Note: the PDK is modified. The flow below ran on ASAP7 with modified .lib files, in which the cells' delays, pin capacitances and power were randomly rescaled. The results are therefore not those of the original ASAP7. The other PDK files (.lef, .gds, wire RC) are unchanged.

$ cat src/rtl/lenet_pkg.sv
// Shared LeNet constants and types used by the F4 feature-map RAM sequencer.
package lenet_pkg;

  localparam int F4_FRAME_LEN  = 25;
  localparam int F4_ADDR_W     = 7;
  localparam int F4_BANK_BASE1 = 64;

  typedef enum logic [1:0] {
    RD_IDLE,
    RD_SWEEP,
    RD_DRAIN
  } f4_rd_state_t;

endpackage

$ cat src/rtl/f4_ram_ctrl_if.sv
// Handshake and RAM-address bundle between S4, C5, the F4 RAM and its sequencer.
interface f4_ram_ctrl_if;
  import lenet_pkg::*;

  logic                 s4_valid;
  logic                 s4_ready;
  logic                 f4_wr_en;
  logic [F4_ADDR_W-1:0] f4_waddr;
  logic                 c5_req;
  logic [F4_ADDR_W-1:0] f4_raddr;
  logic                 f4_rd_valid;
  logic                 f4_rd_last;
  logic                 rd_busy;
  logic [1:0]           bank_full;

  // Producer/consumer side: S4 and C5 drive the requests and watch the status.
  modport master (
    output s4_valid, c5_req,
    input  s4_ready, f4_wr_en, f4_waddr, f4_raddr, f4_rd_valid, f4_rd_last,
           rd_busy, bank_full
  );

  // Sequencer side.
  modport slave (
    input  s4_valid, c5_req,
    output s4_ready, f4_wr_en, f4_waddr, f4_raddr, f4_rd_valid, f4_rd_last,
           rd_busy, bank_full
  );

endinterface

$ cat src/rtl/f4_ram_ctrl.sv
// Ping-pong address sequencer for the F4 feature-map RAM. S4 fills one
// 64-entry bank while C5 sweeps the other one READ_PASSES times.
module f4_ram_ctrl
  import lenet_pkg::*;
#(
  parameter int FRAME_LEN   = F4_FRAME_LEN,
  parameter int BANK_BASE1  = F4_BANK_BASE1,
  parameter int READ_PASSES = 1
) (
  input  logic         clk,
  input  logic         rst,
  f4_ram_ctrl_if.slave bus
);

  localparam logic [F4_ADDR_W-1:0] BASE1     = F4_ADDR_W'(BANK_BASE1);
  localparam logic [5:0]           LAST_IDX  = 6'(FRAME_LEN - 1);
  localparam logic [7:0]           LAST_PASS = 8'(READ_PASSES - 1);

  f4_rd_state_t         state, state_nxt;
  logic [1:0]           bank_full, set_mask, clr_mask;
  logic                 wbank, rbank;
  logic [5:0]           wcnt, rcnt, rcnt_nxt;
  logic [7:0]           pass, pass_nxt;
  logic                 wr_accept, wr_done, sweep_last;
  logic [F4_ADDR_W-1:0] raddr;
  logic                 rd_valid, rd_last;

  function automatic logic [F4_ADDR_W-1:0] base_of(input logic bank);
    return bank ? BASE1 : '0;
  endfunction

  assign wr_accept = bus.s4_valid & ~bank_full[wbank];
  assign wr_done   = wr_accept & (wcnt == LAST_IDX);

  assign bus.s4_ready    = ~bank_full[wbank];
  assign bus.f4_wr_en    = wr_accept;
  assign bus.f4_waddr    = base_of(wbank) + {1'b0, wcnt};
  assign bus.f4_raddr    = raddr;
  assign bus.f4_rd_valid = rd_valid;
  assign bus.f4_rd_last  = rd_last;
  assign bus.rd_busy     = (state != RD_IDLE);
  assign bus.bank_full   = bank_full;

  // A completed write sets its bank's flag; DRAIN clears the read bank's flag.
  always_comb begin
    set_mask = 2'b00;
    clr_mask = 2'b00;
    if (wr_done)
      set_mask[wbank] = 1'b1;
    if (state == RD_DRAIN)
      clr_mask[rbank] = 1'b1;
  end

  // Write word counter and write-bank pointer, toggling at the end of each frame.
  always_ff @(posedge clk or posedge rst) begin
    if (rst) begin
      wcnt  <= '0;
      wbank <= 1'b0;
    end else if (wr_accept) begin
      if (wr_done) begin
        wcnt  <= '0;
        wbank <= ~wbank;
      end else begin
        wcnt <= wcnt + 6'd1;
      end
    end
  end

  // Bank ownership flags and read-bank pointer; both banks may change together.
  always_ff @(posedge clk or posedge rst) begin
    if (rst) begin
      bank_full <= 2'b00;
      rbank     <= 1'b0;
    end else begin
      bank_full <= (bank_full | set_mask) & ~clr_mask;
      if (state == RD_DRAIN)
        rbank <= ~rbank;
    end
  end

  // Read FSM next state and sweep counters.
  always_comb begin
    state_nxt  = state;
    rcnt_nxt   = rcnt;
    pass_nxt   = pass;
    sweep_last = 1'b0;
    case (state)
      RD_IDLE: begin
        if (bus.c5_req & bank_full[rbank]) begin
          state_nxt = RD_SWEEP;
          rcnt_nxt  = '0;
          pass_nxt  = '0;
        end
      end
      RD_SWEEP: begin
        if (rcnt == LAST_IDX) begin
          rcnt_nxt = '0;
          pass_nxt = pass + 8'd1;
          if (pass == LAST_PASS) begin
            state_nxt  = RD_DRAIN;
            sweep_last = 1'b1;
          end
        end else begin
          rcnt_nxt = rcnt + 6'd1;
        end
      end
      RD_DRAIN: state_nxt = RD_IDLE;
      default:  state_nxt = RD_IDLE;
    endcase
  end

  // Read FSM state register.
  always_ff @(posedge clk or posedge rst) begin
    if (rst)
      state <= RD_IDLE;
    else
      state <= state_nxt;
  end

  // Registered read address, with valid/last delayed one cycle to line up with RAM data.
  always_ff @(posedge clk or posedge rst) begin
    if (rst) begin
      rcnt     <= '0;
      pass     <= '0;
      raddr    <= '0;
      rd_valid <= 1'b0;
      rd_last  <= 1'b0;
    end else begin
      rcnt     <= rcnt_nxt;
      pass     <= pass_nxt;
      rd_valid <= (state == RD_SWEEP);
      rd_last  <= sweep_last;
      if (state_nxt == RD_SWEEP)
        raddr <= base_of(rbank) + {1'b0, rcnt_nxt};
    end
  end

endmodule

$ cat src/flat_wrapper.sv
// flat-port wrapper written by rule: the top's interface ports become plain ports
module f4_ram_ctrl_flat import lenet_pkg::*;
#(
  parameter int FRAME_LEN   = F4_FRAME_LEN,
  parameter int BANK_BASE1  = F4_BANK_BASE1,
  parameter int READ_PASSES = 1
)
  (clk, rst, bus_s4_valid, bus_c5_req, bus_s4_ready, bus_f4_wr_en, bus_f4_waddr, bus_f4_raddr, bus_f4_rd_valid, bus_f4_rd_last, bus_rd_busy, bus_bank_full);
  f4_ram_ctrl_if bus_i ();
  input  logic clk;
  input  logic rst;
  input wire logic [$bits(bus_i.s4_valid)-1:0] bus_s4_valid;
  input wire logic [$bits(bus_i.c5_req)-1:0] bus_c5_req;
  output wire logic [$bits(bus_i.s4_ready)-1:0] bus_s4_ready;
  output wire logic [$bits(bus_i.f4_wr_en)-1:0] bus_f4_wr_en;
  output wire logic [$bits(bus_i.f4_waddr)-1:0] bus_f4_waddr;
  output wire logic [$bits(bus_i.f4_raddr)-1:0] bus_f4_raddr;
  output wire logic [$bits(bus_i.f4_rd_valid)-1:0] bus_f4_rd_valid;
  output wire logic [$bits(bus_i.f4_rd_last)-1:0] bus_f4_rd_last;
  output wire logic [$bits(bus_i.rd_busy)-1:0] bus_rd_busy;
  output wire logic [$bits(bus_i.bank_full)-1:0] bus_bank_full;
  assign bus_i.s4_valid = bus_s4_valid;
  assign bus_i.c5_req = bus_c5_req;
  assign bus_s4_ready = bus_i.s4_ready;
  assign bus_f4_wr_en = bus_i.f4_wr_en;
  assign bus_f4_waddr = bus_i.f4_waddr;
  assign bus_f4_raddr = bus_i.f4_raddr;
  assign bus_f4_rd_valid = bus_i.f4_rd_valid;
  assign bus_f4_rd_last = bus_i.f4_rd_last;
  assign bus_rd_busy = bus_i.rd_busy;
  assign bus_bank_full = bus_i.bank_full;
  f4_ram_ctrl #(.FRAME_LEN(FRAME_LEN), .BANK_BASE1(BANK_BASE1), .READ_PASSES(READ_PASSES)) u_core (.clk(clk), .rst(rst), .bus(bus_i));
endmodule
$ cat config.mk
export PLATFORM = asap7
export DESIGN_NAME = f4_ram_ctrl_flat
export DESIGN_NICKNAME = d
export VERILOG_FILES = /design/src/rtl/lenet_pkg.sv /design/src/rtl/f4_ram_ctrl_if.sv /design/src/rtl/f4_ram_ctrl.sv /design/src/flat_wrapper.sv
export SDC_FILE = /design/constraint.sdc
export NUM_CORES = 1
export LEC_CHECK = 0
export BUFFER_PORTS_ARGS = -buffer_cell BUFx2_ASAP7_75t_R
export CAP_MARGIN = 20
export CORE_ASPECT_RATIO = 1.2
export CORE_MARGIN = 1.2
export CORE_UTILIZATION = 39
export CORNER = TC
export CTS_CLUSTER_DIAMETER = 5
export DETAILED_ROUTE_END_ITERATION = 16
export PLACE_DENSITY = 0.55
export RECOVER_POWER = 50
export SLEW_MARGIN = 20
export SYNTH_ARGS = -nofsm -noshare
export SYNTH_HDL_FRONTEND = slang
export SYNTH_SLANG_ARGS = --single-unit
export TC_NLDM_LIB_FILES = /design/modified/asap7sc7p5t_AO_RVT_TT_nldm_211120.lib /design/modified/asap7sc7p5t_INVBUF_RVT_TT_nldm_220122.lib /design/modified/asap7sc7p5t_OA_RVT_TT_nldm_211120.lib /design/modified/asap7sc7p5t_SIMPLE_RVT_TT_nldm_211120.lib /design/modified/asap7sc7p5t_SEQ_RVT_TT_nldm_220123.lib
$ cat constraint.sdc
# times in ps, capacitances in fF
create_clock -name clk -period 640 [get_ports clk]
set_input_delay 32 -clock clk [delete_from_list [all_inputs] [get_ports clk]]
set_output_delay 32 -clock clk [all_outputs]
set_load 1 [all_outputs]
$ cat asap7_excerpts/config.mk
# Some lines of asap7/config.mk
# A value set with ?= is a default, which the design's own settings replace.
export DONT_USE_CELLS          = *x1p*_ASAP7* *xp*_ASAP7*
export DONT_USE_CELLS          += SDF* ICG*
export MIN_ROUTING_LAYER       ?= M2
export MIN_CLK_ROUTING_LAYER   ?= M4
export MAX_ROUTING_LAYER       ?= M7
$ cat asap7_excerpts/tech.lef
# Some lines of asap7/lef/asap7_tech_1x_201209.lef
LAYER M2
  TYPE ROUTING ;
  DIRECTION HORIZONTAL ;
  WIDTH 0.018 ;
  PITCH 0.045 0.036 ;
END M2
LAYER M3
  TYPE ROUTING ;
  DIRECTION VERTICAL ;
  PITCH 0.036 ;
  WIDTH 0.018 ;
END M3
LAYER M4
  TYPE ROUTING ;
  DIRECTION HORIZONTAL ;
  PITCH 0.048 ;
  WIDTH 0.024 ;
END M4
LAYER M5
  TYPE ROUTING ;
  DIRECTION VERTICAL ;
  PITCH 0.048 ;
  WIDTH 0.024 ;
END M5
LAYER M6
  TYPE ROUTING ;
  DIRECTION HORIZONTAL ;
  PITCH 0.064 ;
  WIDTH 0.032 ;
END M6
LAYER M7
  TYPE ROUTING ;
  DIRECTION VERTICAL ;
  PITCH 0.064 ;
  WIDTH 0.032 ;
  TYPE ROUTING ;
  DIRECTION VERTICAL ;
END M7
# Some lines of asap7/lef/asap7sc7p5t_28_R_1x_220121a.lef
SITE asap7sc7p5t
  CLASS CORE ;
  SIZE 0.054 BY 0.270 ;
END asap7sc7p5t
$ cat asap7_excerpts/setRC.tcl
# Some lines of asap7/setRC.tcl
# Resistance in kohm and capacitance in fF, per um of wire. Final timing uses extracted values instead.
set_layer_rc -layer M2 -resistance 4.62311E-02 -capacitance 1.84542E-01
set_layer_rc -layer M3 -resistance 3.63251E-02 -capacitance 1.53955E-01
set_layer_rc -layer M4 -resistance 2.03083E-02 -capacitance 1.89434E-01
set_layer_rc -layer M5 -resistance 1.93005E-02 -capacitance 1.71593E-01
set_layer_rc -layer M6 -resistance 1.18619E-02 -capacitance 1.76146E-01
set_layer_rc -layer M7 -resistance 1.25311E-02 -capacitance 1.47030E-01
set_wire_rc -signal -resistance 3.23151E-02 -capacitance 1.73323E-01
set_wire_rc -clock -resistance 5.13971E-02 -capacitance 1.44549E-01
$ cat asap7_excerpts/modified/cells.lib
/* Modified .lib (not the original ASAP7 values) */
/* Excerpt of the modified library that the flow read. It holds, for a selection of cell families,
   the type with the most instances after synthesis of run 1. Some cells of the worst setup path
   after synthesis of run 1 are included. Delay tables are given for some arcs of that path, cut to
   the rows and columns near its slews and loads. Of an arc's conditions, only those that set its
   delay on the path are kept. Further tables are examples, with their first few index points only.
   Units and nominal conditions, the same in each file, are given once. Everything else is left out.
   */
/* /design/modified/asap7sc7p5t_AO_RVT_TT_nldm_211120.lib (modified) */
library (asap7sc7p5t_AO_RVT_TT_nldm_211120) {
  delay_model : table_lookup;
  capacitive_load_unit (1,ff);
  leakage_power_unit : "1pW";
  time_unit : "1ps";
  voltage_unit : "1V";
  input_threshold_pct_fall : 50;
  input_threshold_pct_rise : 50;
  nom_voltage : 0.7;
  output_threshold_pct_fall : 50;
  output_threshold_pct_rise : 50;
  slew_lower_threshold_pct_fall : 10;
  slew_lower_threshold_pct_rise : 10;
  slew_upper_threshold_pct_fall : 90;
  slew_upper_threshold_pct_rise : 90;
  lu_table_template (delay_template_7x7_x1) {
    variable_1 : input_net_transition;
    variable_2 : total_output_net_capacitance;
  }
  cell (AO21x1_ASAP7_75t_R) {
    area : 0.08748;
    leakage_power () {
      value : 151.666;
    }
    pin (Y) {
      direction : output;
      function : "(A1 * A2) + (B)";
      max_capacitance : 46.08;
      timing () {
        related_pin : "A1";
        timing_sense : positive_unate;
        timing_type : combinational;
        cell_rise (delay_template_7x7_x1) {
          index_1 ("5, 10");
          index_2 ("0.72, 1.44, 2.88");
          values ( \
            "25.9159, 31.0025, 40.2454", \
            "27.6379, 32.7221, 41.9565" \
          );
        }
      }
    }
    pin (A1) {
      direction : input;
      capacitance : 0.494862;
      rise_capacitance : 0.494862;
      fall_capacitance : 0.487256;
    }
    pin (A2) {
      direction : input;
      capacitance : 0.507318;
      rise_capacitance : 0.507318;
      fall_capacitance : 0.506953;
    }
    pin (B) {
      direction : input;
      capacitance : 0.507956;
      rise_capacitance : 0.502414;
      fall_capacitance : 0.507956;
    }
  }
}
/* /design/modified/asap7sc7p5t_INVBUF_RVT_TT_nldm_220122.lib (modified) */
library (asap7sc7p5t_INVBUF_RVT_TT_nldm_211120) {
  lu_table_template (delay_template_7x7_x1) {
    variable_1 : input_net_transition;
    variable_2 : total_output_net_capacitance;
  }
  power_lut_template (power_template_7x7_x1) {
    variable_1 : input_transition_time;
    variable_2 : total_output_net_capacitance;
  }
  cell (BUFx2_ASAP7_75t_R) {
    area : 0.0729;
    leakage_power () {
      value : 154.161;
    }
    pin (Y) {
      direction : output;
      function : "A";
      max_capacitance : 92.16;
    }
    pin (A) {
      direction : input;
      capacitance : 0.518251;
      rise_capacitance : 0.518251;
      fall_capacitance : 0.518203;
    }
  }
  cell (BUFx6f_ASAP7_75t_R) {
    area : 0.1458;
    pin (Y) {
      direction : output;
      function : "A";
      max_capacitance : 184.32;
      timing () {
        related_pin : "A";
        timing_sense : positive_unate;
        timing_type : combinational;
        cell_rise (delay_template_7x7_x1) {
          index_1 ("20, 40");
          index_2 ("2.88, 5.76, 11.52");
          values ( \
            "31.3635, 35.1902, 41.9332", \
            "39.2894, 43.2332, 50.0503" \
          );
        }
      }
    }
    pin (A) {
      direction : input;
      capacitance : 1.16678;
      rise_capacitance : 1.16564;
      fall_capacitance : 1.16678;
    }
  }
  cell (INVx1_ASAP7_75t_R) {
    area : 0.04374;
    leakage_power () {
      value : 69.576;
    }
    pin (Y) {
      direction : output;
      function : "!A";
      max_capacitance : 46.08;
      timing () {
        related_pin : "A";
        timing_sense : negative_unate;
        timing_type : combinational;
        cell_rise (delay_template_7x7_x1) {
          index_1 ("5, 10");
          index_2 ("0.72, 1.44");
          values ( \
            "12.4329, 17.7142", \
            "15.6588, 20.9086" \
          );
        }
      }
      internal_power () {
        related_pin : "A";
        rise_power (power_template_7x7_x1) {
          index_1 ("5, 10");
          index_2 ("0.72, 1.44, 2.88");
          values ( \
            "0.0923978, 0.0948153, 0.0964486", \
            "0.0883401, 0.0906209, 0.0913193" \
          );
        }
      }
    }
    pin (A) {
      direction : input;
      capacitance : 0.613729;
      rise_capacitance : 0.613729;
      fall_capacitance : 0.613451;
    }
  }
}
/* /design/modified/asap7sc7p5t_OA_RVT_TT_nldm_211120.lib (modified) */
library (asap7sc7p5t_OA_RVT_TT_nldm_211120) {
  lu_table_template (delay_template_7x7_x1) {
    variable_1 : input_net_transition;
    variable_2 : total_output_net_capacitance;
  }
  power_lut_template (power_template_7x7_x1) {
    variable_1 : input_transition_time;
    variable_2 : total_output_net_capacitance;
  }
  cell (OA211x2_ASAP7_75t_R) {
    area : 0.11664;
    pin (Y) {
      direction : output;
      function : "(A1 * B * C) + (A2 * B * C)";
      max_capacitance : 92.16;
      timing () {
        related_pin : "B";
        timing_sense : positive_unate;
        timing_type : combinational;
        when : "(A1 * !A2 * C)";
        cell_rise (delay_template_7x7_x1) {
          index_1 ("40, 80, 160");
          index_2 ("1.44, 2.88");
          values ( \
            "72.6669, 81.0381", \
            "86.3684, 95.164", \
            "105.552, 114.743" \
          );
        }
      }
    }
    pin (A1) {
      direction : input;
      capacitance : 0.414878;
      rise_capacitance : 0.410655;
      fall_capacitance : 0.414878;
    }
    pin (A2) {
      direction : input;
      capacitance : 0.439372;
      rise_capacitance : 0.439153;
      fall_capacitance : 0.439372;
    }
    pin (B) {
      direction : input;
      capacitance : 0.33474;
      rise_capacitance : 0.33474;
      fall_capacitance : 0.329417;
    }
    pin (C) {
      direction : input;
      capacitance : 0.343786;
      rise_capacitance : 0.343786;
      fall_capacitance : 0.336478;
    }
  }
  cell (OAI21x1_ASAP7_75t_R) {
    area : 0.11664;
    leakage_power () {
      value : 121.874;
    }
    pin (Y) {
      direction : output;
      function : "(!A1 * !A2) + (!B)";
      max_capacitance : 46.08;
      timing () {
        related_pin : "A1";
        timing_sense : negative_unate;
        timing_type : combinational;
        cell_rise (delay_template_7x7_x1) {
          index_1 ("20, 40, 80");
          index_2 ("0.72, 1.44");
          values ( \
            "30.8901, 37.1274", \
            "40.1558, 48.3884", \
            "52.8213, 63.6451" \
          );
        }
      }
      internal_power () {
        related_pin : "B";
        when : "(!A1 * A2)";
        rise_power (power_template_7x7_x1) {
          index_1 ("5, 10, 20");
          index_2 ("0.72, 1.44");
          values ( \
            "0.397819, 0.402092", \
            "0.386231, 0.393969", \
            "0.381195, 0.383457" \
          );
        }
      }
    }
    pin (A1) {
      direction : input;
      capacitance : 0.94554;
      rise_capacitance : 0.94554;
      fall_capacitance : 0.932493;
    }
    pin (A2) {
      direction : input;
      capacitance : 0.809622;
      rise_capacitance : 0.809622;
      fall_capacitance : 0.809559;
    }
    pin (B) {
      direction : input;
      capacitance : 1.06309;
      rise_capacitance : 1.06127;
      fall_capacitance : 1.06309;
    }
  }
}
/* /design/modified/asap7sc7p5t_SIMPLE_RVT_TT_nldm_211120.lib (modified) */
library (asap7sc7p5t_SIMPLE_RVT_TT_nldm_211120) {
  lu_table_template (delay_template_7x7_x1) {
    variable_1 : input_net_transition;
    variable_2 : total_output_net_capacitance;
  }
  cell (AND3x1_ASAP7_75t_R) {
    area : 0.08748;
    leakage_power () {
      value : 101.768;
    }
    pin (Y) {
      direction : output;
      function : "(A * B * C)";
      max_capacitance : 46.08;
    }
    pin (A) {
      direction : input;
      capacitance : 0.672321;
      rise_capacitance : 0.671576;
      fall_capacitance : 0.672321;
    }
    pin (B) {
      direction : input;
      capacitance : 0.630437;
      rise_capacitance : 0.630437;
      fall_capacitance : 0.616855;
    }
    pin (C) {
      direction : input;
      capacitance : 0.629611;
      rise_capacitance : 0.629611;
      fall_capacitance : 0.614776;
    }
  }
  cell (AND4x2_ASAP7_75t_R) {
    area : 0.11664;
    pin (Y) {
      direction : output;
      function : "(A * B * C * D)";
      max_capacitance : 92.16;
      timing () {
        related_pin : "B";
        timing_sense : positive_unate;
        timing_type : combinational;
        cell_rise (delay_template_7x7_x1) {
          index_1 ("10, 20, 40");
          index_2 ("1.44, 2.88");
          values ( \
            "68.9446, 78.1595", \
            "73.2426, 82.4858", \
            "82.5593, 91.7787" \
          );
        }
      }
      timing () {
        related_pin : "D";
        timing_sense : positive_unate;
        timing_type : combinational;
        cell_rise (delay_template_7x7_x1) {
          index_1 ("20, 40, 80");
          index_2 ("2.88, 5.76");
          values ( \
            "84.0768, 99.0331", \
            "89.4362, 104.384", \
            "98.0961, 113.341" \
          );
        }
      }
    }
    pin (A) {
      direction : input;
      capacitance : 0.677276;
      rise_capacitance : 0.676173;
      fall_capacitance : 0.677276;
    }
    pin (B) {
      direction : input;
      capacitance : 0.628317;
      rise_capacitance : 0.628317;
      fall_capacitance : 0.615853;
    }
    pin (C) {
      direction : input;
      capacitance : 0.625499;
      rise_capacitance : 0.625499;
      fall_capacitance : 0.611535;
    }
    pin (D) {
      direction : input;
      capacitance : 0.64503;
      rise_capacitance : 0.64503;
      fall_capacitance : 0.630566;
    }
  }
  cell (NAND2x1_ASAP7_75t_R) {
    area : 0.08748;
    leakage_power () {
      value : 78.4625;
    }
    pin (Y) {
      direction : output;
      function : "(!A) + (!B)";
      max_capacitance : 46.08;
      timing () {
        related_pin : "A";
        timing_sense : negative_unate;
        timing_type : combinational;
        cell_rise (delay_template_7x7_x1) {
          index_1 ("5, 10");
          index_2 ("0.72, 1.44, 2.88");
          values ( \
            "14.8393, 19.0781, 27.3456", \
            "17.2923, 21.6702, 29.9102" \
          );
        }
      }
    }
    pin (A) {
      direction : input;
      capacitance : 0.910968;
      rise_capacitance : 0.910968;
      fall_capacitance : 0.877653;
    }
    pin (B) {
      direction : input;
      capacitance : 0.911105;
      rise_capacitance : 0.909736;
      fall_capacitance : 0.911105;
    }
  }
  cell (NOR2x1_ASAP7_75t_R) {
    area : 0.08748;
    leakage_power () {
      value : 90.2691;
    }
    pin (Y) {
      direction : output;
      function : "(!A * !B)";
      max_capacitance : 46.08;
      timing () {
        related_pin : "A";
        timing_sense : negative_unate;
        timing_type : combinational;
        cell_rise (delay_template_7x7_x1) {
          index_1 ("5, 10");
          index_2 ("0.72, 1.44, 2.88");
          values ( \
            "15.6685, 20.4051, 29.7361", \
            "18.2069, 22.9809, 32.3605" \
          );
        }
      }
    }
    pin (A) {
      direction : input;
      capacitance : 0.901224;
      rise_capacitance : 0.867369;
      fall_capacitance : 0.901224;
    }
    pin (B) {
      direction : input;
      capacitance : 0.915462;
      rise_capacitance : 0.915462;
      fall_capacitance : 0.913239;
    }
  }
  cell (OR3x1_ASAP7_75t_R) {
    area : 0.08748;
    leakage_power () {
      value : 88.9079;
    }
    pin (Y) {
      direction : output;
      function : "(A) + (B) + (C)";
      max_capacitance : 46.08;
      timing () {
        related_pin : "A";
        timing_sense : positive_unate;
        timing_type : combinational;
        cell_rise (delay_template_7x7_x1) {
          index_1 ("5, 10");
          index_2 ("0.72, 1.44, 2.88");
          values ( \
            "14.6352, 18.0015, 24.3988", \
            "16.4784, 19.8384, 26.2458" \
          );
        }
      }
    }
    pin (A) {
      direction : input;
      capacitance : 0.668405;
      rise_capacitance : 0.668405;
      fall_capacitance : 0.666036;
    }
    pin (B) {
      direction : input;
      capacitance : 0.62496;
      rise_capacitance : 0.61217;
      fall_capacitance : 0.62496;
    }
    pin (C) {
      direction : input;
      capacitance : 0.625283;
      rise_capacitance : 0.611299;
      fall_capacitance : 0.625283;
    }
  }
  cell (TIEHIx1_ASAP7_75t_R) {
    area : 0.04374;
    leakage_power () {
      value : 0.754076;
    }
    pin (H) {
      direction : output;
      function : "1";
    }
  }
  cell (XNOR2x2_ASAP7_75t_R) {
    area : 0.16038;
    leakage_power () {
      value : 279.114;
    }
    pin (Y) {
      direction : output;
      function : "(A * B) + (!A * !B)";
      max_capacitance : 92.16;
      timing () {
        related_pin : "A";
        timing_sense : positive_unate;
        timing_type : combinational;
        when : "B";
        cell_rise (delay_template_7x7_x1) {
          index_1 ("5, 10");
          index_2 ("1.44, 2.88");
          values ( \
            "28.1536, 32.9049", \
            "29.638, 34.3887" \
          );
        }
      }
    }
    pin (A) {
      direction : input;
      capacitance : 1.03101;
      rise_capacitance : 1.0265;
      fall_capacitance : 1.03101;
    }
    pin (B) {
      direction : input;
      capacitance : 0.996769;
      rise_capacitance : 0.996769;
      fall_capacitance : 0.885916;
    }
  }
}
/* /design/modified/asap7sc7p5t_SEQ_RVT_TT_nldm_220123.lib (modified) */
library (asap7sc7p5t_SEQ_RVT_TT_nldm_220123) {
  lu_table_template (delay_template_7x7) {
    variable_1 : input_net_transition;
    variable_2 : total_output_net_capacitance;
  }
  power_lut_template (passive_power_template_7x1) {
    variable_1 : input_transition_time;
  }
  cell (DFFASRHQNx1_ASAP7_75t_R) {
    area : 0.37908;
    leakage_power () {
      value : 470.345;
    }
    pin (QN) {
      direction : output;
      function : "IQN";
      max_capacitance : 46.08;
      timing () {
        related_pin : "CLK";
        timing_sense : non_unate;
        timing_type : rising_edge;
        cell_rise (delay_template_7x7) {
          index_1 ("5, 10");
          index_2 ("0.72, 1.44");
          values ( \
            "53.8503, 59.2962", \
            "55.6612, 61.1054" \
          );
        }
      }
    }
    pin (CLK) {
      direction : input;
      capacitance : 0.495302;
      rise_capacitance : 0.495302;
      fall_capacitance : 0.493373;
      internal_power () {
        when : "(!D * !RESETN * !SETN * !QN)";
        rise_power (passive_power_template_7x1) {
          index_1 ("5, 10, 20");
          values ( \
            "0.19225, 0.190158, 0.186644" \
          );
        }
      }
    }
    pin (D) {
      direction : input;
      capacitance : 0.600997;
      rise_capacitance : 0.600997;
      fall_capacitance : 0.597868;
    }
    pin (RESETN) {
      direction : input;
      capacitance : 0.791575;
      rise_capacitance : 0.791575;
      fall_capacitance : 0.788937;
    }
    pin (SETN) {
      direction : input;
      capacitance : 1.15501;
      rise_capacitance : 1.15265;
      fall_capacitance : 1.15501;
    }
    ff (IQN,IQNN) {
      clear : "!SETN";
      clocked_on : "CLK";
      next_state : "!D";
      preset : "!RESETN";
    }
  }
}
# results with the modified .lib
### Cells and area after synthesis of run 1, for the excerpt's cell types

Instances and area:

| cell type | number | total area (um2) |
|---|---|---|
| DFFASRHQNx1 | 34 | 12.889 |
| INVx1 | 31 | 1.356 |
| OAI21x1 | 12 | 1.400 |
| NAND2x1 | 12 | 1.050 |
| AND3x1 | 10 | 0.875 |
| BUFx2 | 10 | 0.729 |
| AO21x1 | 7 | 0.612 |
| OR3x1 | 7 | 0.612 |
| XNOR2x2 | 6 | 0.962 |
| NOR2x1 | 5 | 0.437 |
| BUFx6f | 2 | 0.292 |
| AND4x2 | 2 | 0.233 |
| OA211x2 | 2 | 0.233 |
| TIEHIx1 | 1 | 0.044 |
| other types (17) | 47 | 5.074 |
| all cells | 188 | 26.798 |

### Slew, load and delay along the worst setup path after synthesis of run 1

Ideal clock, no wire load.

| start of the path | value |
|---|---|
| kind | register to register |
| clock arrival at the launching flip-flop | 0.0 ps |

Arc by arc:

| cell type | pins | transitions | input slew (ps) | fanout | output load (fF) | arc delay (ps) | arrival at the output (ps) |
|---|---|---|---|---|---|---|---|
| DFFASRHQNx1 | CLK -> QN | rise -> rise | 0.0 | 1 | 1.17 | 55.4 | 55.4 |
| BUFx6f | A -> Y | rise -> rise | 24.7 | 9 | 6.64 | 38.1 | 93.5 |
| AND4x2 | B -> Y | rise -> rise | 22.8 | 3 | 2.09 | 78.7 | 172.3 |
| AND4x2 | D -> Y | rise -> rise | 39.4 | 4 | 3.36 | 91.7 | 264.0 |
| OAI21x1 | A1 -> Y | rise -> fall | 50.3 | 6 | 4.54 | 58.4 | 322.5 |
| OAI21x1 | A1 -> Y | fall -> rise | 76.0 | 1 | 0.33 | 45.9 | 368.3 |
| OA211x2 | B -> Y | rise -> rise | 51.0 | 1 | 1.17 | 74.8 | 443.2 |
| BUFx6f | A -> Y | rise -> rise | 31.9 | 1 | 0.60 | 33.0 | 476.1 |

| end of the path | value |
|---|---|
| arrival time | 476.1 ps |
| required time | 620.1 ps |
| slack | 143.9 ps |

# results with the modified .lib
==> metrics.md, run 1 <==
| Metric | Value |
|---|---|
| Result of the run | `finished clean` |
| Sequential cell area | `12.9 sq um` |
| Crit path max-delay family | `simple AND/OR/NAND/NOR gates` |
| Number of buffers created by CTS | `5` |
| Detailed-route wire length per cell | `1.50 um` |
| Fill cell instance count of the final layout | `378` |
| DRC violation total after the first TritonRoute iteration | `17` |
| Min cycle time layout | `532 ps` |
| Core utilization of the finished layout | `0.470` |
| Switching power | `85.9 uW` |
| Residual DRC count | `0` |
| Portion of synthesized cell area occupied by the leading cell type | `0.481` |
| Startpoint of the worst-slack reg-to-reg timing path | `u_core.rcnt[0]$_DFF_PP0_` |
| Overall Power | `208 uW` |
| CTS H-tree depth | `2` |
| Most area-hungry cell type in the Yosys netlist | `DFFASRHQNx1_ASAP7_75t_R` |
| Hold Buf Count CTS | `0` |
| Async set-or-reset flop fraction in the synthesized netlist | `1.00` |
| Setup TNS Final | `0 ps` |
| Slack of the worst reg-to-reg path | `108 ps` |
| First-pass GRT wire length | `771 um` |
| Cell variety after synth | `31` |
| Final weighted congestion of routability-driven global placement | `0.535` |
| Final worst-path cycle share | `0.831` |
| Area occupied by multi-input gates | `11.3 sq um` |
| Tightest slew margin relative to the limit | `0.226` |
| Critical path cell sequence | `AND4x2, AND4x2, OAI21x1, OAI21x1, OA211x2` |
| Vias per inst | `5.68` |
| Area overhead of the layout relative to synthesis | `17.4%` |
| Count of mapped cells out of synthesis | `188` |
| Share of total power in combinational logic | `0.428` |
| TritonCTS clock tree | `built` |
| Number of ports placed on the die boundary | `25` |
| Min-delay worst type | `in -> reg` |
| Post-route cell area | `31.5 sq um` |
| Critical path peak fanout | `12` |
| Number of core rows | `33` |
| Final Setup Violations | `0` |
| Total via count after detailed routing | `1745` |
| Leading cell types by total area after synthesis | `DFFASRHQNx1_ASAP7_75t_R, OAI21x1_ASAP7_75t_R, INVx1_ASAP7_75t_R` |
| Area share of fa/ha/maj cells after synthesis | `0` |
| M4 wirelength from detailed routing | `24 um` |
| Leak Pwr | `25.8 nW` |
| Number of port buffers | `24` |
| Antenna cell count | `0` |
| Initial standard-cell utilization of the core | `0.401` |
| Xor-xnor portion of the synthesized cell area | `0.0598` |
| Placed instance count | `299` |
| Peak clock frequency supported by timing | `1880 MHz` |
| Worst min-delay path endpoint | `u_core.wcnt[0]$_DFFE_PP0P_` |
| Wirelength, routed | `460 um` |
| Data arrival time at the worst-slack endpoint | `598 ps` |
| RSZ-0062 raised after global routing | `no` |
| Post-CTS Resized | `0` |
| Clock share of power | `0.164` |
| Register bit total from synthesis | `34` |
| Startpoint class of the critical path | `flop` |
| Clock Tree Root | `BUFx2_ASAP7_75t_R` |
| Cell with the biggest individual delay on the critical path | `DFFASRHQNx1_ASAP7_75t_R` |
| Share of cells above drive strength 1 | `0.299` |
| Power share of the sequential group | `0.407` |
| Dominant combinational cell family by area after synthesis | `simple AND/OR/NAND/NOR gates` |
| Count of buffer and inverter cells on the critical path | `0` |
| Cell Int Power | `122 uW` |
| Most instantiated flip-flop cell in the synthesis netlist | `DFFASRHQNx1_ASAP7_75t_R` |
| Sinks on the clock net | `34` |
| Kind of capture point of the worst setup path | `flop` |
| Hold path startpoint | `bus_s4_valid` |
| End of the worst register-to-register path | `u_core.pass[6]$_DFFE_PP0P_` |
| Sequential area share after synthesis | `0.481` |
| M3 wire length | `232 um` |
| Worst vdd ir | `1120 uV` |
| Count of antenna-violating nets left after detailed routing | `0` |
| Overflow left after global routing | `0` |
| Layout net count | `244` |
| Most frequent cells in the layout | `DFFASRHQNx1_ASAP7_75t_R, TIEHIx1_ASAP7_75t_R, INVx1_ASAP7_75t_R, BUFx2_ASAP7_75t_R` |
| Max Slew Vio Count | `0` |
| Average instance area after synthesis | `0.143 sq um` |
| Via count of the first global-routing pass | `1659` |
| Startpoint-to-endpoint class of the critical path | `reg -> reg` |
| DIE AREA | `114 sq um` |
| Half-perimeter wire length after placement | `346 um` |
| Cell Pwr Density | `6600 mW/mm^2` |
| Hold Crit Depth | `4` |
| Die outline width | `9.97 um` |
| Clock slew seen by the registers of the worst setup and hold paths | `58 ps` |
| Count of TritonRoute iterations in the first routing pass | `3` |
| Clk Latency, worst-skew pair | `88 ps` |
| Clk buf depth | `2` |
| Die height | `11.5 um` |
| Final worst clock skew | `8.09 ps` |
| Maximum single-stage delay on the critical path | `114 ps` |
| Placement Cell Area | `30.9 sq um` |
| Number of post-CTS setup repair buffers | `0` |
| Number of warnings printed during yosys synthesis | `1` |
| Count of endpoints failing hold in the final timing report | `0` |
| Cell depth of the worst flop-to-flop path | `5` |
| Pin slew with the least headroom to its limit | `248 ps` |
| Core outline area | `66.9 sq um` |
| Combined global-route utilization of all metal layers | `0.0516` |
| Fin cells | `307` |
| Post-synthesis share of cell area spent on and, or, nand and nor gates | `0.202` |
| Max Cap Viol | `0` |
| Pin count of the biggest net entering global routing | `35` |
| Sw Ratio | `0.413` |
| Complex-gate fraction of the synthesized area | `0.159` |
| Critical path required time | `706 ps` |
| Combined area of all synthesized cells | `26.8 sq um` |
| Routed M2 length | `191 um` |
-- kinds of logic after synthesis --
group | count (synthesis)
other cells | 1
xor+xnor | 10
simple gates | 58
buf+inv | 46
compound gates | 39
flops | 34
-- state kept, by name, summed over array words and instances (netlist names) --
register / cells
u_core.bus.bank_full: 2
u_core.rcnt: 6
u_core.wbank: 1
u_core.bus.f4_rd_last: 1
u_core.pass: 8
u_core.rbank: 1
u_core.wcnt: 6
u_core.bus.f4_rd_valid: 1
u_core.bus.f4_raddr: 7
u_core.state: 1
-- power groups by stage --
stage	Clock [mW]	Combinational, mW	Sequential, mW
2_1_floorplan	0	0.0953	0.0769
3_3_place_gp	0	0.0893	0.0862
3_5_place_dp	0	0.0896	0.0865
4_1_cts	0.0352	0.0899	0.0849
5_1_grt	0.0371	0.0947	0.0871
6_report	0.0342	0.0889	0.0847
-- synth_stat cells, types with 6 or more instances --
library cell	n
BUFx2_ASAP7_75t_R	10
XNOR2x2_ASAP7_75t_R	6
DFFASRHQNx1_ASAP7_75t_R	34
OR3x1_ASAP7_75t_R	7
INVx1_ASAP7_75t_R	31
OAI21x1_ASAP7_75t_R	12
NAND2x1_ASAP7_75t_R	12
AND3x1_ASAP7_75t_R	10
OA21x2_ASAP7_75t_R	8
AO21x1_ASAP7_75t_R	7
AND2x2_ASAP7_75t_R	8
-- layer usage --
layer,up-vias,share of wire,global-route usage
M1,683,-,-
M2,990,0.42,0.116
M3,53,0.50,0.101
M4,19,0.052,0.0189
M5,0,0.026,0.0164
M6,0,0,0
M7,-,0,0
-- cell type report --
cell class / count / area share
clock buffer: 5 / 0.0116
clock inverter: 3 / 0.00695
inverter: 33 / 0.0468
multi-input combinational: 107 / 0.359
sequential: 34 / 0.410
tap: 66 / 0.0612
tie: 34 / 0.0473
timing repair buffer: 25 / 0.0579
-- worst max path at each step --
stage                     cells after the start                         end  slack [ps]                startpoint
after floorplan                               7  u_core.pass[6]$_DFFE_PP0P_         144  u_core.rcnt[1]$_DFF_PP0_
after global placement                        5  u_core.pass[6]$_DFFE_PP0P_         125  u_core.rcnt[0]$_DFF_PP0_
after detailed placement                      5  u_core.pass[6]$_DFFE_PP0P_         119  u_core.rcnt[0]$_DFF_PP0_
after CTS                                     5  u_core.pass[6]$_DFFE_PP0P_         106  u_core.rcnt[0]$_DFF_PP0_
after global routing                          5  u_core.pass[6]$_DFFE_PP0P_          92  u_core.rcnt[0]$_DFF_PP0_
final                                         5  u_core.pass[6]$_DFFE_PP0P_         108  u_core.rcnt[0]$_DFF_PP0_
-- per-stage QoR --
step	hold slack (ps)	setup WS (ps)
final	28.1	108
after CTS	13.9	106
after floorplan	95.2	144
after global routing	25.0	91.9
after global placement	93.0	125
after detailed placement	93.4	119
-- worst min-delay path, stage by stage --
cell and delay [ps]:
BUFx2_ASAP7_75t_R 23, AND2x2_ASAP7_75t_R 43, NOR2x1_ASAP7_75t_R 18, OR2x2_ASAP7_75t_R 27
Note: power is estimated with default switching activity, not from simulation.
==> run 2: changes to the inputs <==
PLACE_DENSITY = 0.57   (was 0.55)
clock period = 460 ps   (was 640 ps; I/O delays follow)
# results with the modified .lib
==> metrics.md, run 2 (synthesis gave the netlist of run 1 again) <==
| Metric | Value |
|---|---|
| Total via count after detailed routing | `1827 (+4.7%)` |
| Number of core rows | `33 (unchanged)` |
| Clk Latency, worst-skew pair | `88 ps (about the same)` |
| Max Cap Viol | `0 (unchanged)` |
| Die outline width | `9.97 um (unchanged)` |
| Vias per inst | `5.75 (+1.1%)` |
| Peak clock frequency supported by timing | `2220 MHz (+18%)` |
| Number of buffers created by CTS | `5 (unchanged)` |
| Combined global-route utilization of all metal layers | `0.0546 (+0.00308)` |
| Cell Pwr Density | `9490 mW/mm^2 (+44%)` |
| Initial standard-cell utilization of the core | `0.401 (unchanged)` |
| Number of port buffers | `24 (unchanged)` |
| Count of antenna-violating nets left after detailed routing | `0 (unchanged)` |
| Clock Tree Root | `BUFx2_ASAP7_75t_R` |
| Min cycle time layout | `451 ps (-80.7 ps)` |
| Half-perimeter wire length after placement | `368 um (+6.4%)` |
| Residual DRC count | `0 (unchanged)` |
| Via count of the first global-routing pass | `1764 (+6.3%)` |
| Max Slew Vio Count | `22 (+22)` |
| Startpoint-to-endpoint class of the critical path | `reg -> reg` |
| Data arrival time at the worst-slack endpoint | `516 ps (-82 ps)` |
| Count of endpoints failing hold in the final timing report | `0 (unchanged)` |
| Area overhead of the layout relative to synthesis | `21.4%` |
| Layout net count | `255 (+4.5%)` |
| Flip-flop count of the largest register after layout | `8 (unchanged)` |
| Maximum single-stage delay on the critical path | `93 ps (-20 ps)` |
| Wirelength, routed | `482 um (+4.8%)` |
| Clock slew seen by the registers of the worst setup and hold paths | `55 ps (-3 ps)` |
| Share of cells above drive strength 1 | `0.329 (+0.0306)` |
| Post-CTS Resized | `0 (unchanged)` |
| Tightest slew margin relative to the limit | `-0.0220 (-0.248)` |
| Cell with the biggest individual delay on the critical path | `AND4x2_ASAP7_75t_R` |
| Final Setup Violations | `0 (unchanged)` |
| Placed instance count | `307 (+2.7%)` |
| DRC violation total after the first TritonRoute iteration | `21 (+4)` |
| Core utilization of the finished layout | `0.487 (+0.0161)` |
| Pin count of the biggest net entering global routing | `22 (-37%)` |
| Violations in the final reports | `max-slew violations` |
| Overall Power | `309 uW (+49%)` |
| Pin slew with the least headroom to its limit | `327 ps (+79.4 ps)` |
| Detailed-route wire length per cell | `1.52 um (+1.2%)` |
| Fin cells | `318 (+3.6%)` |
| Count of buffer and inverter cells on the critical path | `0 (unchanged)` |
| Worst vdd ir | `2030 uV (+81%)` |
| Startpoint class of the critical path | `flop` |
| Final worst clock skew | `8.98 ps (+0.891 ps)` |
| Antenna cell count | `0 (unchanged)` |
| Kind of capture point of the worst setup path | `flop` |
| RSZ-0062 raised after global routing | `yes` |
| Count of TritonRoute iterations in the first routing pass | `2 (-1)` |
| Critical path required time | `525 ps (-181 ps)` |
| Clk buf depth | `2 (unchanged)` |
| TritonCTS clock tree | `built` |
| Leak Pwr | `27.8 nW (+8.0%)` |
| Number of ports placed on the die boundary | `25 (unchanged)` |
| Core outline area | `66.9 sq um (unchanged)` |
| Biggest register | `u_core.pass` |
| Final weighted congestion of routability-driven global placement | `0.552 (+3.2%)` |
| Critical path peak fanout | `6 (-6)` |
| Die height | `11.5 um (unchanged)` |
| Min-delay worst type | `in -> reg` |
| Crit path max-delay family | `simple AND/OR/NAND/NOR gates` |
| Result of the run | `finished, violations left` |
| CTS H-tree depth | `2 (unchanged)` |
| Critical path cell sequence | `AND4x2, AND4x2, OAI21x1, OAI21x1, AND3x1` |
| Overflow left after global routing | `0 (unchanged)` |
| Final worst-path cycle share | `0.980 (+0.150)` |
| First-pass GRT wire length | `808 um (+4.8%)` |
| Sinks on the clock net | `34 (unchanged)` |
| Most frequent cells in the layout | `DFFASRHQNx1_ASAP7_75t_R, TIEHIx1_ASAP7_75t_R, INVx1_ASAP7_75t_R, BUFx2_ASAP7_75t_R` |
| DIE AREA | `114 sq um (unchanged)` |
run 2: changes by cell type in the layout (fill, tap and decap cells not counted), sizes merged:
| cell | change |
|---|---|
| INV | -3 |
| BUF | +14 |
run 2: layer usage:
layer  vias to the layer above  GRT usage  routed length, um
M1                         705          -                  -
M2                        1035      0.120                193
M3                          69      0.107                246
M4                          18     0.0189                 27
M5                           0     0.0207                 14
M6                           0          0                  0
M7                           -          0                  0
run 2: stage by stage:
stage	hold slack, ps	area, sq um	TNS, ps	worst slack (ps)
floorplan	83.8	28.2	-23.4	-23.4
global placement	82.6	31.6	0	20.9
detailed placement	83.6	31.6	0	16.0
CTS	8.91	32.4	0	5.90
global route	12.6	32.5	-7.68	-5.13
finish	18.4	32.5	0	9.13
run 2: worst min-delay path, cell delays in order:
cell                delay, ps
BUFx2_ASAP7_75t_R          23
AND2x2_ASAP7_75t_R         43
NOR2x1_ASAP7_75t_R         18
OR2x2_ASAP7_75t_R          26
run 2: worst paths after layout:
kind                            depth (start not counted)                                  to  slack (ps)                                from
worst max-delay path                                    5          u_core.pass[7]$_DFFE_PP0P_           9            u_core.rcnt[5]$_DFF_PP0_
worst min-delay path                                    4          u_core.wcnt[0]$_DFFE_PP0P_          18                        bus_s4_valid
worst max register to register                          5          u_core.pass[7]$_DFFE_PP0P_           9            u_core.rcnt[5]$_DFF_PP0_
worst min register to register                          2  u_core.bus.f4_raddr[4]$_DFFE_PP0P_          93  u_core.bus.f4_raddr[4]$_DFFE_PP0P_
max in group asynchronous                               4          u_core.pass[3]$_DFFE_PP0P_         211                                 rst
min in group asynchronous                               3  u_core.bus.f4_raddr[2]$_DFFE_PP0P_          53                                 rst
run 2: cell type report:
type,count,area [sq um]
clock buffer,8,0.714
fill,411,34.3
inverter,33,1.47
multi-input combinational,107,11.3
sequential,34,12.9
tap,66,1.92
tie,34,1.49
timing repair buffer,36,2.77
run 2: what timing repair did:
item,4_1_cts,5_1_grt
hold buffers,1,0
setup buffers,0,2
setup endpoints to repair,0,3
hold endpoints to repair,20,0
run 2: power by group:
group	internal [mW]	total [mW]	switching, mW
combinational	0.0810	0.148	0.0672
clock	0.0257	0.0557	0.0300
sequential	0.0828	0.105	0.0221
total	0.189	0.309	0.119
==> run 3: changes to the inputs <==
BUFFER_PORTS_ARGS = -buffer_cell BUFx4_ASAP7_75t_R   (was -buffer_cell BUFx2_ASAP7_75t_R)
# results with the modified .lib
==> metrics.md, run 3 (synthesis gave the netlist of run 1 again) <==
| Metric | Value |
|---|---|
| Startpoint class of the critical path | `flop` |
| DRC violation total after the first TritonRoute iteration | `40 (+90%)` |
| Clk buf depth | `2 (unchanged)` |
| Die height | `11.5 um (unchanged)` |
| Kind of capture point of the worst setup path | `flop` |
| Routed M2 length | `200 um (+3.6%)` |
| Share of cells above drive strength 1 | `0.335 (+0.00528)` |
| Core utilization of the finished layout | `0.498 (+0.0118)` |
| Die outline width | `9.97 um (unchanged)` |
| Worst vdd ir | `2290 uV (+13%)` |
| Cell depth of the worst flop-to-flop path | `5 (unchanged)` |
| Total via count after detailed routing | `1868 (+2.2%)` |
| End of the worst register-to-register path | `u_core.pass[7]$_DFFE_PP0P_` |
| Number of buffers created by CTS | `5 (unchanged)` |
| Sinks on the clock net | `34 (unchanged)` |
| TritonCTS clock tree | `built` |
| Tightest slew margin relative to the limit | `0.178 (+0.200)` |
| Share of total power in combinational logic | `0.505 (+0.025)` |
| Cell Int Power | `194 uW (+2.6%)` |
| Min-delay worst type | `in -> reg` |
| Residual DRC count | `0 (unchanged)` |
| Antenna cell count | `0 (unchanged)` |
| Power share of the sequential group | `0.332 (-0.008)` |
| Number of ports placed on the die boundary | `25 (unchanged)` |
| Cell Pwr Density | `9460 mW/mm^2 (-0.31%)` |
| Maximum single-stage delay on the critical path | `94 ps (about the same)` |
| Startpoint-to-endpoint class of the critical path | `reg -> reg` |
| Biggest register | `u_core.pass` |
| Initial standard-cell utilization of the core | `0.401 (unchanged)` |
| Min cycle time layout | `449 ps (-1.55 ps)` |
| Count of endpoints failing hold in the final timing report | `0 (unchanged)` |
| Worst setup path start | `u_core.rcnt[1]$_DFF_PP0_` |
| Critical path peak fanout | `6 (unchanged)` |
| Final worst-path cycle share | `0.977 (-0.00337)` |
| Number of core rows | `33 (unchanged)` |
| Final weighted congestion of routability-driven global placement | `0.559 (+1.3%)` |
| CP Depth | `5 (unchanged)` |
| Detailed-route wire length per cell | `1.53 um (+0.61%)` |
| Crit path max-delay family | `simple AND/OR/NAND/NOR gates` |
| Most frequent cells in the layout | `DFFASRHQNx1_ASAP7_75t_R, TIEHIx1_ASAP7_75t_R, INVx1_ASAP7_75t_R, BUFx4_ASAP7_75t_R` |
| RSZ-0062 raised after global routing | `yes` |
| Pin count of the biggest net entering global routing | `19 (-14%)` |
| Count of buffer and inverter cells on the critical path | `0 (unchanged)` |
| Cell with the biggest individual delay on the critical path | `AND4x2_ASAP7_75t_R` |
| CTS H-tree depth | `2 (unchanged)` |
| Critical path cell sequence | `AND4x2, AND4x2, OAI21x1, OAI21x1, AND3x1` |
| Count of TritonRoute iterations in the first routing pass | `2 (unchanged)` |
| Final Setup Violations | `0 (unchanged)` |
| Clock slew seen by the registers of the worst setup and hold paths | `56 ps (about the same)` |
| Layout net count | `257 (+0.78%)` |
| Pin slew with the least headroom to its limit | `263 ps (-63.8 ps)` |
| M3 wire length | `240 um (-2.4%)` |
| Clock Tree Root | `BUFx2_ASAP7_75t_R` |
| Core outline area | `66.9 sq um (unchanged)` |
| Result of the run | `finished clean` |
| Routing layer with the top usage in global route | `M2` |
| Clock share of power | `0.163 (-0.017)` |
| Count of antenna-violating nets left after detailed routing | `0 (unchanged)` |
| Flip-flop count of the largest register after layout | `8 (unchanged)` |
| Area overhead of the layout relative to synthesis | `24.4%` |
| M4 wirelength from detailed routing | `30 um (+11%)` |
| Grt M3 use | `0.107 (-0.000792)` |
| Overflow left after global routing | `0 (unchanged)` |
| Startpoint of the worst-slack reg-to-reg timing path | `u_core.rcnt[1]$_DFF_PP0_` |
| Capture point of the worst path | `u_core.pass[7]$_DFFE_PP0P_` |
| First-pass GRT wire length | `799 um (-1.1%)` |
| Fin cells | `320 (+0.63%)` |
| Switching power | `121 uW (+1.4%)` |
| Worst Setup Slack post-DPL | `17.7 ps (+1.69 ps)` |
| Wirelength, routed | `488 um (+1.2%)` |
| Combined global-route utilization of all metal layers | `0.0541 (-0.000557)` |
| Data arrival time at the worst-slack endpoint | `515 ps (about the same)` |
| Final WS setup | `10.7 ps (+1.55 ps)` |
| Clk Latency, worst-skew pair | `88 ps (about the same)` |
| Vias per inst | `5.84 (+1.6%)` |
| Number of port buffers | `24 (unchanged)` |
| Max Cap Viol | `0 (unchanged)` |
| Leak Pwr | `30.0 nW (+7.8%)` |
| DIE AREA | `114 sq um (unchanged)` |
| Post-Route Hold Slack | `40.7 ps (+22.3 ps)` |
| Critical path required time | `525 ps (about the same)` |
| Setup TNS Final | `0 ps (unchanged)` |
| Final worst clock skew | `8.49 ps (-0.488 ps)` |
| Half-perimeter wire length after placement | `371 um (+1.0%)` |
| Peak clock frequency supported by timing | `2230 MHz (+0.34%)` |
| Max Slew Vio Count | `0 (-100%)` |
| Slack of the worst reg-to-reg path | `11 ps (+2 ps)` |
| M2 usage in global routing | `0.118 (-0.00264)` |
| Sw Ratio | `0.384 (-0.00276)` |
| Global routing M4 resource utilization | `0.0196 (+0.000712)` |
| Via count of the first global-routing pass | `1753 (-0.62%)` |
| Placed instance count | `307 (unchanged)` |
run 3: cell types whose count changed in the layout (fill, tap and decap cells not counted):
| cell | before | now |
|---|---|---|
| BUFx4_ASAP7_75t_R | 0 | 24 |
| BUFx2_ASAP7_75t_R | 31 | 8 |
| BUFx4f_ASAP7_75t_R | 3 | 1 |
| INVx3_ASAP7_75t_R | 0 | 1 |
| BUFx3_ASAP7_75t_R | 10 | 12 |
run 3: area by class of cell:
cell class | count | area, sq um
multi-input combinational | 107 | 11.3
timing repair buffer | 38 | 3.65
fill | 374 | 33.5
tap | 66 | 1.92
tie | 34 | 1.49
inverter | 33 | 1.47
clock inverter | 1 | 0.0729
clock buffer | 7 | 0.554
sequential | 34 | 12.9
run 3: metal layers:
metal | share of wire | vias to the layer above
M3 | 0.49 | 76
M5 | 0.035 | 0
M6 | 0 | 0
M1 | - | 709
M2 | 0.41 | 1066
M7 | 0 | -
M4 | 0.061 | 17
run 3: worst min path at each step:
| stage | startpoint | to | slack [ps] | cells after the start |
|---|---|---|---|---|
| finish | bus_s4_valid | u_core.wcnt[1]$_DFFE_PP0P_ | 41 | 4 |
| global route | bus_s4_valid | u_core.wcnt[1]$_DFFE_PP0P_ | 38 | 4 |
| CTS | rst | u_core.wcnt[0]$_DFFE_PP0P_ | 10 | 3 |
| detailed placement | rst | u_core.wcnt[0]$_DFFE_PP0P_ | 85 | 2 |
| global placement | rst | u_core.wcnt[0]$_DFFE_PP0P_ | 86 | 2 |
| floorplan | bus_s4_valid | bus_f4_wr_en | 84 | 1 |
run 3: tightest hold or removal path, stage by stage:
cell,delay [ps]
BUFx4_ASAP7_75t_R,31
INVx1_ASAP7_75t_R,24
OR3x1_ASAP7_75t_R,41
XNOR2x2_ASAP7_75t_R,35
run 3: power by group through the flow:
stage          clock, mW  sequential [mW]  combinational (mW)
6_report          0.0512            0.105               0.159
2_1_floorplan          0            0.107               0.133
3_5_place_dp           0            0.107               0.157
4_1_cts           0.0517            0.105               0.158
3_3_place_gp           0            0.107               0.157
5_1_grt           0.0546            0.107               0.168
run 3: what timing repair did:
action | 4_1_cts | 5_1_grt
setup buffers | 0 | 4
hold buffers | 1 | 0
hold endpoints to repair | 16 | 0
setup endpoints to repair | 0 | 3
resized for setup | 0 | 1
run 3: through the flow:
step	total power, mW	instance area [sq um]
global placement	0.264	32.3
floorplan	0.240	28.2
global route	0.329	33.3
CTS	0.315	33.0
detailed placement	0.264	32.3
finish	0.315	33.3
